## src/rtl/chip_invaders_pkg.sv

```systemverilog
// chip_invaders_pkg: shared sprite state type and sprite dimensions in scale units
package chip_invaders_pkg;
    typedef enum logic [1:0] {IDLE, FALLING, EXPLODING} bomb_state_t;
    localparam int CANNON_W_UNITS = 13;
    localparam int BOMB_W_UNITS = 1;
    localparam int BOMB_H_UNITS = 3;
endpackage

```

## src/rtl/alien_bomb_slot.sv

```systemverilog
// alien_bomb_slot: one bomb slot - falls per frame, collides, explodes and draws itself
module alien_bomb_slot
    import chip_invaders_pkg::*;
#(
    parameter int CANNON_Y = 470,
    parameter int LOWER_BORDER = 480,
    parameter int SCALING = 4,
    parameter int BOMB_SPEED = 2,
    parameter int EXPLODE_FRAMES = 8
) (
    input  logic       clock,
    input  logic       reset_n,
    input  logic       tick,
    input  logic       load,
    input  logic [9:0] load_x,
    input  logic [9:0] load_y,
    input  logic [9:0] cannon_x,
    input  logic [9:0] hpos,
    input  logic [9:0] vpos,
    input  logic       hit_shield,
    output logic       idle,
    output logic       falling,
    output logic       cannon_hit,
    output logic       pixel
);
    localparam int CW = $clog2(EXPLODE_FRAMES + 2);
    localparam logic [10:0] BOMB_W = 11'(BOMB_W_UNITS * SCALING);
    localparam logic [10:0] BOMB_H = 11'(BOMB_H_UNITS * SCALING);
    localparam logic [10:0] CANNON_W = 11'(CANNON_W_UNITS * SCALING);
    localparam logic [10:0] BLAST_L = 11'(SCALING);
    localparam logic [10:0] BLAST_R = 11'(2 * SCALING);
    localparam logic [10:0] SPEED = 11'(BOMB_SPEED);
    localparam logic [10:0] CANNON_TOP = 11'(CANNON_Y);
    localparam logic [10:0] BOTTOM = 11'(LOWER_BORDER);

    bomb_state_t state, state_n;
    logic [9:0] x, y, x_n, y_n;
    logic [CW-1:0] cnt, cnt_n;
    logic [10:0] x11, y11, cx11, h11, v11, blast_left;
    logic over_cannon, in_rows;

    // all arithmetic is 11 bits wide so sums near the bottom of the screen never wrap
    assign x11 = {1'b0, x};
    assign y11 = {1'b0, y};
    assign cx11 = {1'b0, cannon_x};
    assign h11 = {1'b0, hpos};
    assign v11 = {1'b0, vpos};
    assign over_cannon = (y11 + BOMB_H >= CANNON_TOP) && (x11 < cx11 + CANNON_W) && (x11 + BOMB_W > cx11);
    assign cannon_hit = tick && state == FALLING && !hit_shield && over_cannon;
    assign idle = state == IDLE;
    assign falling = state == FALLING;
    assign blast_left = x11 >= BLAST_L ? x11 - BLAST_L : '0;
    assign in_rows = v11 >= y11 && v11 < y11 + BOMB_H;
    assign pixel = in_rows && ((state == FALLING && h11 >= x11 && h11 < x11 + BOMB_W) ||
                               (state == EXPLODING && h11 >= blast_left && h11 < x11 + BLAST_R));

    // slot state, position and explosion counter register
    always_ff @(posedge clock or negedge reset_n) begin
        if (!reset_n) begin
            state <= IDLE;
            x <= '0;
            y <= '0;
            cnt <= '0;
        end else begin
            state <= state_n;
            x <= x_n;
            y <= y_n;
            cnt <= cnt_n;
        end
    end

    // per-frame transitions: shield beats cannon, cannon beats leaving the playfield
    always_comb begin
        state_n = state;
        x_n = x;
        y_n = y;
        cnt_n = cnt;
        if (tick) begin
            case (state)
                IDLE: begin
                    if (load) begin
                        state_n = FALLING;
                        x_n = load_x;
                        y_n = load_y;
                    end
                end
                FALLING: begin
                    if (hit_shield || over_cannon) begin
                        state_n = EXPLODING;
                        cnt_n = CW'(EXPLODE_FRAMES);
                    end else if (y11 + SPEED >= BOTTOM) begin
                        state_n = IDLE;
                    end else begin
                        y_n = 10'(y11 + SPEED);
                    end
                end
                EXPLODING: begin
                    cnt_n = cnt - 1'b1;
                    if (cnt <= CW'(1)) begin
                        state_n = IDLE;
                        cnt_n = '0;
                    end
                end
                default: state_n = IDLE;
            endcase
        end
    end
endmodule

```

## src/rtl/alien_bomb.sv

```systemverilog
// alien_bomb: pool of alien bomb slots with spawn allocation, cooldown, cannon hit and graphics merge
module alien_bomb
    import chip_invaders_pkg::*;
#(
    parameter int NUM_BOMBS = 3,
    parameter int CANNON_Y = 470,
    parameter int LOWER_BORDER = 480,
    parameter int SCALING = 4,
    parameter int BOMB_SPEED = 2,
    parameter int COOLDOWN_FRAMES = 30,
    parameter int EXPLODE_FRAMES = 8
) (
    input  logic                 clock,
    input  logic                 reset_n,
    input  logic [9:0]           vpos,
    input  logic [9:0]           hpos,
    input  logic                 vsync,
    input  logic                 enable,
    input  logic                 spawn_valid,
    input  logic [9:0]           spawn_x,
    input  logic [9:0]           spawn_y,
    output logic                 spawn_ready,
    input  logic [9:0]           cannon_x,
    input  logic [NUM_BOMBS-1:0] hit_shield,
    output logic                 cannon_hit,
    output logic [NUM_BOMBS-1:0] bombs_active,
    output logic                 bomb_gfx
);
    localparam int CDW = $clog2(COOLDOWN_FRAMES + 2);
    // the spawn frame itself counts as the first cooldown frame, so accepts are exactly COOLDOWN_FRAMES apart
    localparam logic [CDW-1:0] CD_LOAD = CDW'(COOLDOWN_FRAMES > 0 ? COOLDOWN_FRAMES - 1 : 0);

    logic vsync_q, frame_tick, accept;
    logic [CDW-1:0] cooldown;
    logic [NUM_BOMBS-1:0] idle, grant, load, hits, pixels;

    assign frame_tick = reset_n && vsync && !vsync_q;
    assign spawn_ready = frame_tick && enable && cooldown == '0 && |idle;
    assign accept = spawn_valid && spawn_ready;
    assign grant = idle & (~idle + 1'b1);
    assign load = accept ? grant : '0;

    // frame edge detect, spawn cooldown and registered hit/graphics outputs
    always_ff @(posedge clock or negedge reset_n) begin
        if (!reset_n) begin
            vsync_q <= 1'b0;
            cooldown <= '0;
            cannon_hit <= 1'b0;
            bomb_gfx <= 1'b0;
        end else begin
            vsync_q <= vsync;
            cannon_hit <= |hits;
            bomb_gfx <= |pixels;
            if (frame_tick)
                cooldown <= accept ? CD_LOAD : (cooldown != '0 ? cooldown - 1'b1 : cooldown);
        end
    end

    for (genvar i = 0; i < NUM_BOMBS; i++) begin : g_slot
        alien_bomb_slot #(
            .CANNON_Y(CANNON_Y),
            .LOWER_BORDER(LOWER_BORDER),
            .SCALING(SCALING),
            .BOMB_SPEED(BOMB_SPEED),
            .EXPLODE_FRAMES(EXPLODE_FRAMES)
        ) u_slot (
            .clock(clock),
            .reset_n(reset_n),
            .tick(frame_tick),
            .load(load[i]),
            .load_x(spawn_x),
            .load_y(spawn_y),
            .cannon_x(cannon_x),
            .hpos(hpos),
            .vpos(vpos),
            .hit_shield(hit_shield[i]),
            .idle(idle[i]),
            .falling(bombs_active[i]),
            .cannon_hit(hits[i]),
            .pixel(pixels[i])
        );
    end
endmodule
```

## config.mk

```make
export PLATFORM = ihp-sg13g2
export DESIGN_NAME = alien_bomb
export DESIGN_NICKNAME = d
export VERILOG_FILES = /design/src/rtl/chip_invaders_pkg.sv /design/src/rtl/alien_bomb_slot.sv /design/src/rtl/alien_bomb.sv
export SDC_FILE = /design/constraint.sdc
export NUM_CORES = 1
export LEC_CHECK = 0
export ABC_AREA = 0
export ABC_CLOCK_PERIOD_IN_PS = 1800
export BUFFER_PORTS_ARGS = -buffer_cell sg13g2_buf_2
export CAP_MARGIN = 15
export CORE_AREA = 35 35 253 256
export DETAILED_ROUTE_END_ITERATION = 8
export DIE_AREA = 0 0 288 291
export PLACE_DENSITY = 0.67
export SKIP_LAST_GASP = 1
export SYNTH_ARGS = -nofsm -noshare
export SYNTH_HDL_FRONTEND = slang
export SYNTH_SLANG_ARGS = --single-unit
```

## constraint.sdc

```tcl
create_clock -name clock -period 1.8 [get_ports clock]
set_input_delay 0.09 -clock clock [delete_from_list [all_inputs] [get_ports clock]]
set_output_delay 0.09 -clock clock [all_outputs]
set_load 0.03 [all_outputs]
```

==> results.json, run 1 <==
{
  "route.metal3.wl_microns": 28700,
  "synth_seq_area_share_pct": 20.0,
  "cts_made_buffers": 17,
  "synth_nets": 1952,
  "place_area_sq_mm": 0.0233,
  "route.detailed.drc": 0,
  "clk_pin_slew_ns": 0.03,
  "critPathMostFrequentCell": "buf_1",
  "power.switching_w": 0.00463,
  "crit_slowest_cell": "dfrbpq_2",
  "io_pins": 64,
  "syn_inst": 1894,
  "rsz0062_at_grt": "true",
  "skew_ns": 0.0141,
  "drv_fanout": 1,
  "drtAntennaViolNets": 0,
  "core_sq_mm": 0.0470,
  "syn-cell-area_sq_mm": 0.0210,
  "ys_ff_latch": 86,
  "violations": "fanout limit, setup timing",
  "slew_viol_final": 0,
  "power_density_mw_per_mm2": 462,
  "crit_type": "register to register",
  "clockBufferDepth": 2,
  "diodes": 0,
  "dp_cells": 2205,
  "path_cells": "nand3_1 -> buf_1 -> buf_1 -> nor3_2 -> mux2_1 -> a221oi_1 -> and3_1 -> a221oi_1 -> o21ai_1 -> buf_4 -> or3_2 -> buf_1 -> nand4_1 -> a22oi_1",
  "design_area_sq_mm": 0.0254,
  "p_int_w": 0.00710,
  "reg2regPathDepth": 14,
  "htreeDepth": 4,
  "synth_area_leaders": "dfrbpq_1, o21ai_1, a21oi_1",
  "grt_max_degree": 17,
  "hold_viol": 0,
  "yosysTopAreaCell": "dfrbpq_1",
  "antenna_found_initial": 0,
  "critical_path_depth": 14,
  "swShare_pct": 39.5,
  "ys_types": 37,
  "tap_cells": 0,
  "worst_pin_slew_ns": 0.345,
  "ys_warn_count": 1,
  "maxCapViolCount": 0,
  "first_global_vias": 14300,
  "totalPowerFinal_w": 0.0117,
  "portBuffers": 63,
  "detailed_place_hpwl_microns": 50900,
  "ctsRootBufferMaster": "buf_8",
  "row_count": 57,
  "nNetsFinal": 2366,
  "clkLatencyLatePin_ns": 0.31,
  "drive_gt1_share_pct": 12.0,
  "clock_power_share_pct": 17.8,
  "wl_metal2_microns": 29100,
  "via_per_inst": 6.76,
  "critPathBufInv": 4,
  "drtPass1Iterations": 5,
  "start_util_pct": 44.8,
  "cts_tree": "done",
  "die_area_sq_mm": 0.0838,
  "relSlewSlack_pct": 86.2,
  "hold_class": "input port to register",
  "wire_per_inst_microns": 27.6,
  "whs_ns": 0.0119,
  "pre_cts_slack_ns": -0.216,
  "period_share_pct": 112,
  "die_height_microns": 291,
  "grt_pass1_wl_microns": 96600,
  "fmax_ghz": 0.498,
  "yosysTopAreaCellShare_pct": 20.0,
  "critPathMaxStageDelay_ns": 0.21,
  "power_leakage_nw": 1460,
  "synthFlopType": "dfrbpq_1",
  "ir_drop_uv": 11100,
  "whs_path_depth": 3,
  "area_growth_pct": 20.9,
  "crit_family": "simple AND/OR/NAND/NOR gates",
  "arrival_ns": 2.19,
  "first_iter_violations": 1433,
  "drt-total-wl_microns": 63900,
  "cp.required_ns": 1.98,
  "die_w_microns": 288,
  "cp-start-kind": "register",
  "setup_violations": 44,
  "grt_overflow_total": 0,
  "fin_ws_ns": -0.207,
  "fin_crit_ns": 2.01,
  "pwr-share-comb_pct": 51.0,
  "seqPwrFrac_pct": 31.2,
  "status": "complete, but fails checks",
  "synth_area_per_cell_sq_um": 11.1,
  "cts.sinks": 86,
  "end_kind": "register",
  "vias": 15700,
  "wl_metal4_microns": 6020,
  "synth_most_common_cell": "o21ai_1",
  "gp_congestion": 0.513,
  "layoutNonFillerInstCount": 2316,
  "cp_max_fo": 7,
  "grt.total_usage_pct": 9.57,
  "yosys-top-cells-count": "o21ai_1, nand2_1, nor2_1"
}
==> worst paths after layout <==
kind	to	from	slack, ns
worst min register to register	cooldown[3]	cooldown[3]	0.28
worst max register to register	g_slot[1].u_slot.y[8]	g_slot[1].u_slot.x[3]	-0.21
min in group asynchronous	g_slot[2].u_slot.cnt[2]	reset_n	0.23
max in group asynchronous	g_slot[2].u_slot.y[6]	reset_n	0.78
worst max-delay path	g_slot[1].u_slot.y[8]	g_slot[1].u_slot.x[3]	-0.21
worst min-delay path	g_slot[2].u_slot.x[3]	spawn_x[3]	0.01
==> stage by stage <==
step	utilization [%]	TNS [ns]
detailed placement	49.7	-4.15
finish	54.1	-4.45
global placement	49.7	-2.96
CTS	52.9	-1.23
global route	54.1	-8.73
floorplan	-	-0.326
==> area by class of cell <==
type,count,area (sq um)
Clock buffer,17,749
Clock inverter,10,54.4
Fill cell,2863,21500
Inverter,92,510
Multi-Input combinational cell,1470,14500
Sequential cell,86,4240
Timing Repair Buffer,641,5350
==> layout by cell type, fill, tap and decap left out, types with 46 or more instances in the layout <==
| cell | Yosys | routed |
|---|---|---|
| a22oi_1 | 46 | 46 |
| nand2b_1 | 66 | 62 |
| dfrbpq_1 | 86 | 72 |
| o21ai_1 | 263 | 263 |
| nand3_1 | 66 | 66 |
| nand2_1 | 187 | 184 |
| a21oi_1 | 158 | 149 |
| inv_1 | 88 | 97 |
| buf_1 | 175 | 460 |
| nor3_1 | 77 | 69 |
| a221oi_1 | 75 | 75 |
| nor2_1 | 180 | 171 |
| buf_2 | 50 | 143 |
==> sequential cells by signal (all words and copies together), names as in the netlist <==
name	flops
vsync_q	1
bomb_gfx	1
g_slot.u_slot.x	30
g_slot.u_slot.y	30
cannon_hit	1
g_slot.u_slot.state	6
cooldown	5
g_slot.u_slot.cnt	12
==> power groups by stage <==
stage,registers [W],clock network [W],logic (W)
4_1_cts,0.00364,0.00209,0.00559
2_1_floorplan,0.00340,0,0.00410
6_report,0.00366,0.00209,0.00599
5_1_grt,0.00371,0.00217,0.00651
3_3_place_gp,0.00364,0,0.00528
3_5_place_dp,0.00365,0,0.00542
==> per-layer routing <==
metal,part of all wire (%),GRT usage (%)
Metal3,45,15.6
Metal4,9.4,0.651
Metal2,45,22.9
Metal5,0.30,0
==> worst min-delay path, cell delays in order <==
cell and delay, ns:
buf_2 0.10, nand2_1 0.05, o21ai_1 0.04
==> logic make-up after synthesis <==
kind of cell | Yosys count | share of synthesized area (%)
AOI/OAI and AO/OA | 587 | 28.5
xor gates and xnor gates | 45 | 3.11
buffers and inverters | 338 | 12.4
DFF | 86 | 20.0
muxes | 15 | 1.30
and+or+nand+nor | 823 | 34.6
==> timing repair <==
item | in CTS | in global routing
setup buffers | 40 | 39
endpoints found under the setup margin | 45 | 57
hold endpoints to repair | 17 | 0
gates resized for setup | 46 | 65
hold buffers | 11 | 0
pin swaps | 53 | 89
Power figures use the tool's default switching activity.
==> inputs of run 2 (changes only) <==
--- a/config.mk
+++ b/config.mk
@@ -17,3 +17,4 @@
 export SYNTH_ARGS = -nofsm -noshare
 export SYNTH_HDL_FRONTEND = slang
 export SYNTH_SLANG_ARGS = --single-unit
+export TNS_END_PERCENT = 20
==> run 2 against run 1 <==
Effect of this change: the flow still finishes with violations (fanout limit, setup timing); power is 1.9% lower; largest power group unchanged; largest cell class unchanged; worst hold slack better by 0.0056 ns; clock skew is 0.0085 ns higher.
==> results.json, run 2 (synthesized netlist as in run 1, its figures left out) <==
{
  "grtUsagemetal3_pct": 15.6,
  "swShare_pct": 39.2,
  "gp_congestion": 0.504,
  "io_pins": 64,
  "cp_max_fo": 3,
  "grt_max_degree": 17,
  "first_global_vias": 14200,
  "fin_crit_ns": 1.96,
  "route.detailed.drc": 0,
  "diodes": 0,
  "cts.sinks": 86,
  "busiest_layer": "Metal2",
  "die_area_sq_mm": 0.0838,
  "critPathMostFrequentCell": "buf_1",
  "rsz0062_at_grt": "true",
  "final_common_cell": "buf_1",
  "hp-start": "spawn_x[5]",
  "crit_path_start": "g_slot[0].u_slot.x[4]",
  "worst_pin_slew_ns": 0.369,
  "grt_overflow_total": 0,
  "drtAntennaViolNets": 0,
  "ctsRootBufferMaster": "buf_8",
  "htreeDepth": 4,
  "clk_pin_slew_ns": 0.03,
  "area_growth_pct": 17.2,
  "rrSetupSlack_ns": -0.16,
  "drive_gt1_share_pct": 10.9,
  "clkLatencyLatePin_ns": 0.31,
  "clockBufferDepth": 2,
  "status": "complete, but fails checks",
  "drv_fanout": 1,
  "cts_tree": "done",
  "crit_type": "register to register",
  "detailed_place_hpwl_microns": 50800,
  "whs_ns": 0.0175,
  "violations": "fanout limit, setup timing",
  "critPathMaxStageDelay_ns": 0.20,
  "relSlewSlack_pct": 85.3,
  "die_w_microns": 288,
  "drtPass1Iterations": 5,
  "worstReg2RegStart": "g_slot[0].u_slot.x[4]",
  "maxCapViolCount": 0,
  "antenna_found_initial": 0,
  "via_per_inst": 6.75,
  "start_util_pct": 44.8,
  "pre_cts_slack_ns": -0.301,
  "wl_metal4_microns": 5320,
  "die_height_microns": 291,
  "largestRegisters": "g_slot.u_slot.x: 30 flops, g_slot.u_slot.y: 30 flops, g_slot.u_slot.cnt: 12 flops",
  "grt.total_usage_pct": 9.31,
  "hold_class": "input port to register",
  "route.metal3.wl_microns": 28400,
  "fin_ws_ns": -0.163,
  "wire_per_inst_microns": 27.4,
  "arrival_ns": 2.13,
  "ir_drop_uv": 15400,
  "cts_made_buffers": 17,
  "nNetsFinal": 2297,
  "slew_viol_final": 0,
  "tap_cells": 0,
  "vias": 15200,
  "cp.required_ns": 1.97,
  "crit_slowest_cell": "dfrbpq_2",
  "path_cells": "nand4_1 -> nor3_2 -> buf_1 -> buf_1 -> buf_1 -> a21oi_1 -> a221oi_1 -> a221oi_1 -> and2_2 -> or4_1 -> buf_1 -> a21oi_2 -> buf_1 -> nand2_1 -> a221oi_1",
  "grt_pass1_wl_microns": 94500,
  "power_leakage_nw": 1490,
  "fmax_ghz": 0.509,
  "p_int_w": 0.00700,
  "pwr-share-comb_pct": 50.5,
  "end_kind": "register",
  "row_count": 57,
  "setup_violations": 42,
  "power.switching_w": 0.00452,
  "cp-start-kind": "register",
  "seqPwrFrac_pct": 31.7,
  "gr-usage-metal4_pct": 0.474,
  "drt-total-wl_microns": 61700,
  "skew_ns": 0.0225,
  "period_share_pct": 109,
  "final_util_pct": 52.5,
  "first_iter_violations": 1329,
  "layout_common_cells": "buf_1, o21ai_1, nand2_1, nor2_1, a21oi_1",
  "grtUsagemetal2_pct": 21.9,
  "hold_viol": 0,
  "wl_metal2_microns": 27800,
  "power_density_mw_per_mm2": 467,
  "clock_power_share_pct": 17.8,
  "core_sq_mm": 0.0470,
  "portBuffers": 63
}
==> run 2: per-stage QoR <==
stage / instance area (sq um) / setup TNS, ns / std cells / total power [W]
after floorplan: 21000 / -0.344 / 1894 / 0.00750
after global placement: 23200 / -4.36 / 2184 / 0.00894
after detailed placement: 23200 / -4.66 / 2184 / 0.00909
after CTS: 24400 / -1.97 / 2235 / 0.0113
after global routing: 24600 / -9.13 / 2247 / 0.0122
final: 24600 / -3.82 / 2247 / 0.0115
==> run 2: cell type report <==
class / instances / area [sq um]
fillers: 2940 / 22300
multi-input cells: 1470 / 14300
repair buffers: 572 / 4750
flip-flops and latches: 86 / 4230
clock buffers: 17 / 749
inverters: 92 / 513
clock inverters: 10 / 54.4
==> run 2: worst max-delay path: cells and delay by family (launching register included) <==
family	cells	cell delay, ns
AOI/OAI and AO/OA	5	0.52
buffers and inverters	5	0.45
and+or+nand+nor	5	0.67
DFF	1	0.20
==> run 2: final timing paths <==
kind / endpoint / depth (start not counted)
setup / recovery: g_slot[0].u_slot.y[5] / 15
hold / removal: g_slot[1].u_slot.x[5] / 3
setup reg to reg: g_slot[0].u_slot.y[5] / 15
hold reg to reg: cooldown[3] / 1
max in group asynchronous: g_slot[2].u_slot.y[2] / 5
min in group asynchronous: vsync_q / 2
==> run 2: power by group through the flow <==
stage	clock, W	sequential [W]	combinational [W]
2_1_floorplan	0	0.00340	0.00410
3_3_place_gp	0	0.00363	0.00531
3_5_place_dp	0	0.00364	0.00545
4_1_cts	0.00208	0.00363	0.00560
5_1_grt	0.00215	0.00369	0.00635
6_report	0.00205	0.00365	0.00581
==> run 2: metal layers <==
| metal | vias up | share of wire (%) |
|---|---|---|
| Metal1 | 7353 | - |
| Metal2 | 6948 | 45 |
| Metal3 | 843 | 46 |
| Metal4 | 19 | 8.6 |
| Metal5 | - | 0.16 |
==> run 2: what timing repair did <==
| item | 4_1_cts | 5_1_grt |
|---|---|---|
| setup buffers | 14 | 12 |
| setup endpoints to repair | 51 | 69 |
| resized for setup | 29 | 36 |
| hold buffers | 10 | 0 |
| endpoints found under the hold margin | 18 | 0 |
| pin swaps | 19 | 32 |
==> inputs of run 3 (changes only) <==
--- a/config.mk
+++ b/config.mk
@@ -10,6 +10,7 @@
 export BUFFER_PORTS_ARGS = -buffer_cell sg13g2_buf_2
 export CAP_MARGIN = 15
 export CORE_AREA = 35 35 253 256
+export CTS_BUF_LIST = sg13g2_buf_8
 export DETAILED_ROUTE_END_ITERATION = 8
 export DIE_AREA = 0 0 288 291
 export PLACE_DENSITY = 0.67
==> run 3 against run 2 <==
Effect of this change: the flow still finishes with violations (fanout limit, setup timing); design area shrank 1.7%; via count shrank 0.89%; core utilization shrank 0.88 points; maximum frequency grew 0.33%.
==> results.json, run 3 (synthesized netlist as in run 1, its figures left out) <==
{
  "hold_class": "input port to register",
  "crit_type": "register to register",
  "drtPass1Iterations": 5,
  "seqPwrFrac_pct": 33.7,
  "die_w_microns": 288,
  "cp_max_fo": 4,
  "tap_cells": 0,
  "whs_ns": 0.0486,
  "die_height_microns": 291,
  "area_growth_pct": 15.2,
  "largestRegisters": "g_slot.u_slot.x: 30 flops, g_slot.u_slot.y: 30 flops, g_slot.u_slot.cnt: 12 flops",
  "cp.required_ns": 1.91,
  "ir_drop_uv": 7240,
  "portBuffers": 63,
  "slew_viol_final": 0,
  "fin_ws_ns": -0.157,
  "wire_per_inst_microns": 27.5,
  "violations": "fanout limit, setup timing",
  "diodes": 0,
  "drv_fanout": 1,
  "status": "complete, but fails checks",
  "arrival_ns": 2.07,
  "detailed_place_hpwl_microns": 50800,
  "antenna_found_initial": 0,
  "design_area_sq_mm": 0.0242,
  "maxCapViolCount": 0,
  "setup_violations": 45,
  "relSlewSlack_pct": 85.7,
  "p_int_w": 0.00639,
  "first_global_vias": 14100,
  "period_share_pct": 109,
  "rsz0062_at_grt": "true",
  "power_leakage_nw": 1510,
  "cp-start-kind": "register",
  "fillers": 2966,
  "grt_pass1_wl_microns": 94100,
  "cts_made_buffers": 17,
  "via_per_inst": 6.71,
  "grt_max_degree": 17,
  "htreeDepth": 4,
  "first_iter_violations": 1327,
  "fmax_ghz": 0.511,
  "clk_pin_slew_ns": 0.04,
  "drive_gt1_share_pct": 11.7,
  "grt.total_usage_pct": 9.29,
  "drtAntennaViolNets": 0,
  "pre_cts_slack_ns": -0.301,
  "nNetsFinal": 2291,
  "worst_pin_slew_ns": 0.360,
  "power.switching_w": 0.00443,
  "start_util_pct": 44.8,
  "gp_congestion": 0.504,
  "cts.sinks": 86,
  "route.detailed.drc": 0,
  "row_count": 57,
  "grt_overflow_total": 0,
  "core_sq_mm": 0.0470,
  "drt-total-wl_microns": 61600,
  "hold_viol": 0,
  "clkLatencyLatePin_ns": 0.24,
  "swShare_pct": 40.9,
  "vias": 15000,
  "pwr-share-comb_pct": 54.1,
  "place_area_sq_mm": 0.0232,
  "clock_power_share_pct": 12.1,
  "fin_crit_ns": 1.96,
  "clockBufferDepth": 2,
  "cts_tree": "done",
  "power_density_mw_per_mm2": 447,
  "final_common_cell": "buf_1",
  "ctsRootBufferMaster": "buf_8",
  "io_pins": 64,
  "end_kind": "register",
  "die_area_sq_mm": 0.0838,
  "final_util_pct": 51.6,
  "skew_ns": 0.0149,
  "totalPowerFinal_w": 0.0108,
  "layout_common_cells": "buf_1, o21ai_1, nand2_1, nor2_1, a21oi_1"
}
[run 3: cell count changes in the layout (fill, tap and decap cells not counted), sizes merged]
cell and change:
buf +3, dlygate4sd3 -9
[run 3: power groups by stage]
stage / sequential [W] / combinational, W / clock (W)
final: 0.00365 / 0.00586 / 0.00131
after global routing: 0.00370 / 0.00639 / 0.00139
after CTS: 0.00363 / 0.00557 / 0.00132
after detailed placement: 0.00364 / 0.00545 / 0
after global placement: 0.00363 / 0.00531 / 0
after floorplan: 0.00340 / 0.00410 / 0
[run 3: path summary, 6_finish.rpt]
kind / start / endpoint / slack [ns] / cells past startpoint
setup / recovery: g_slot[0].u_slot.x[4] / g_slot[0].u_slot.y[1] / -0.16 / 13
min in group asynchronous: reset_n / vsync_q / 0.23 / 2
setup reg to reg: g_slot[0].u_slot.x[4] / g_slot[0].u_slot.y[1] / -0.16 / 13
hold / removal: spawn_x[1] / g_slot[2].u_slot.x[1] / 0.05 / 3
hold reg to reg: cooldown[3] / cooldown[3] / 0.29 / 1
max in group asynchronous: reset_n / g_slot[2].u_slot.y[3] / 0.66 / 5
[run 3: through the flow]
step	TNS, ns	cells
final	-2.54	2241
after global routing	-8.64	2241
after CTS	-1.52	2227
after detailed placement	-4.66	2184
after global placement	-4.36	2184
after floorplan	-0.344	1894
[run 3: routing by layer]
layer   track usage (%)  routed length, microns
Metal5                0                     104
Metal4            0.439                    4720
Metal3             15.6                   28400
Metal2             21.8                   28400
[run 3: area by class of cell]
type	instances	area (sq um)	area share, %
sequential	86	4240	17.5
inverter	92	519	2.14
timing repair buffer	566	4630	19.1
clock inverter	10	54.4	0.225
clock buffer	17	401	1.66
multi-input combinational	1470	14400	59.3
[run 3: timing repair]
action	in CTS	in global routing
hold buffers	1	0
hold endpoints to repair	1	0
gates resized for setup	38	40
setup endpoints to repair	49	60
setup buffers	17	15
pin swaps	29	43
[run 3: worst max-delay path: stages (launching register included)]
cell and delay (ns):
dfrbpq_2 0.20, buf_2 0.09, and4_1 0.16, nand3_1 0.11, and2_1 0.10, a221oi_1 0.19
nand4_1 0.18, and2_2 0.14, buf_2 0.08, nor4_2 0.18, nor2_2 0.10, buf_1 0.10
mux2_1 0.13, o21ai_1 0.08
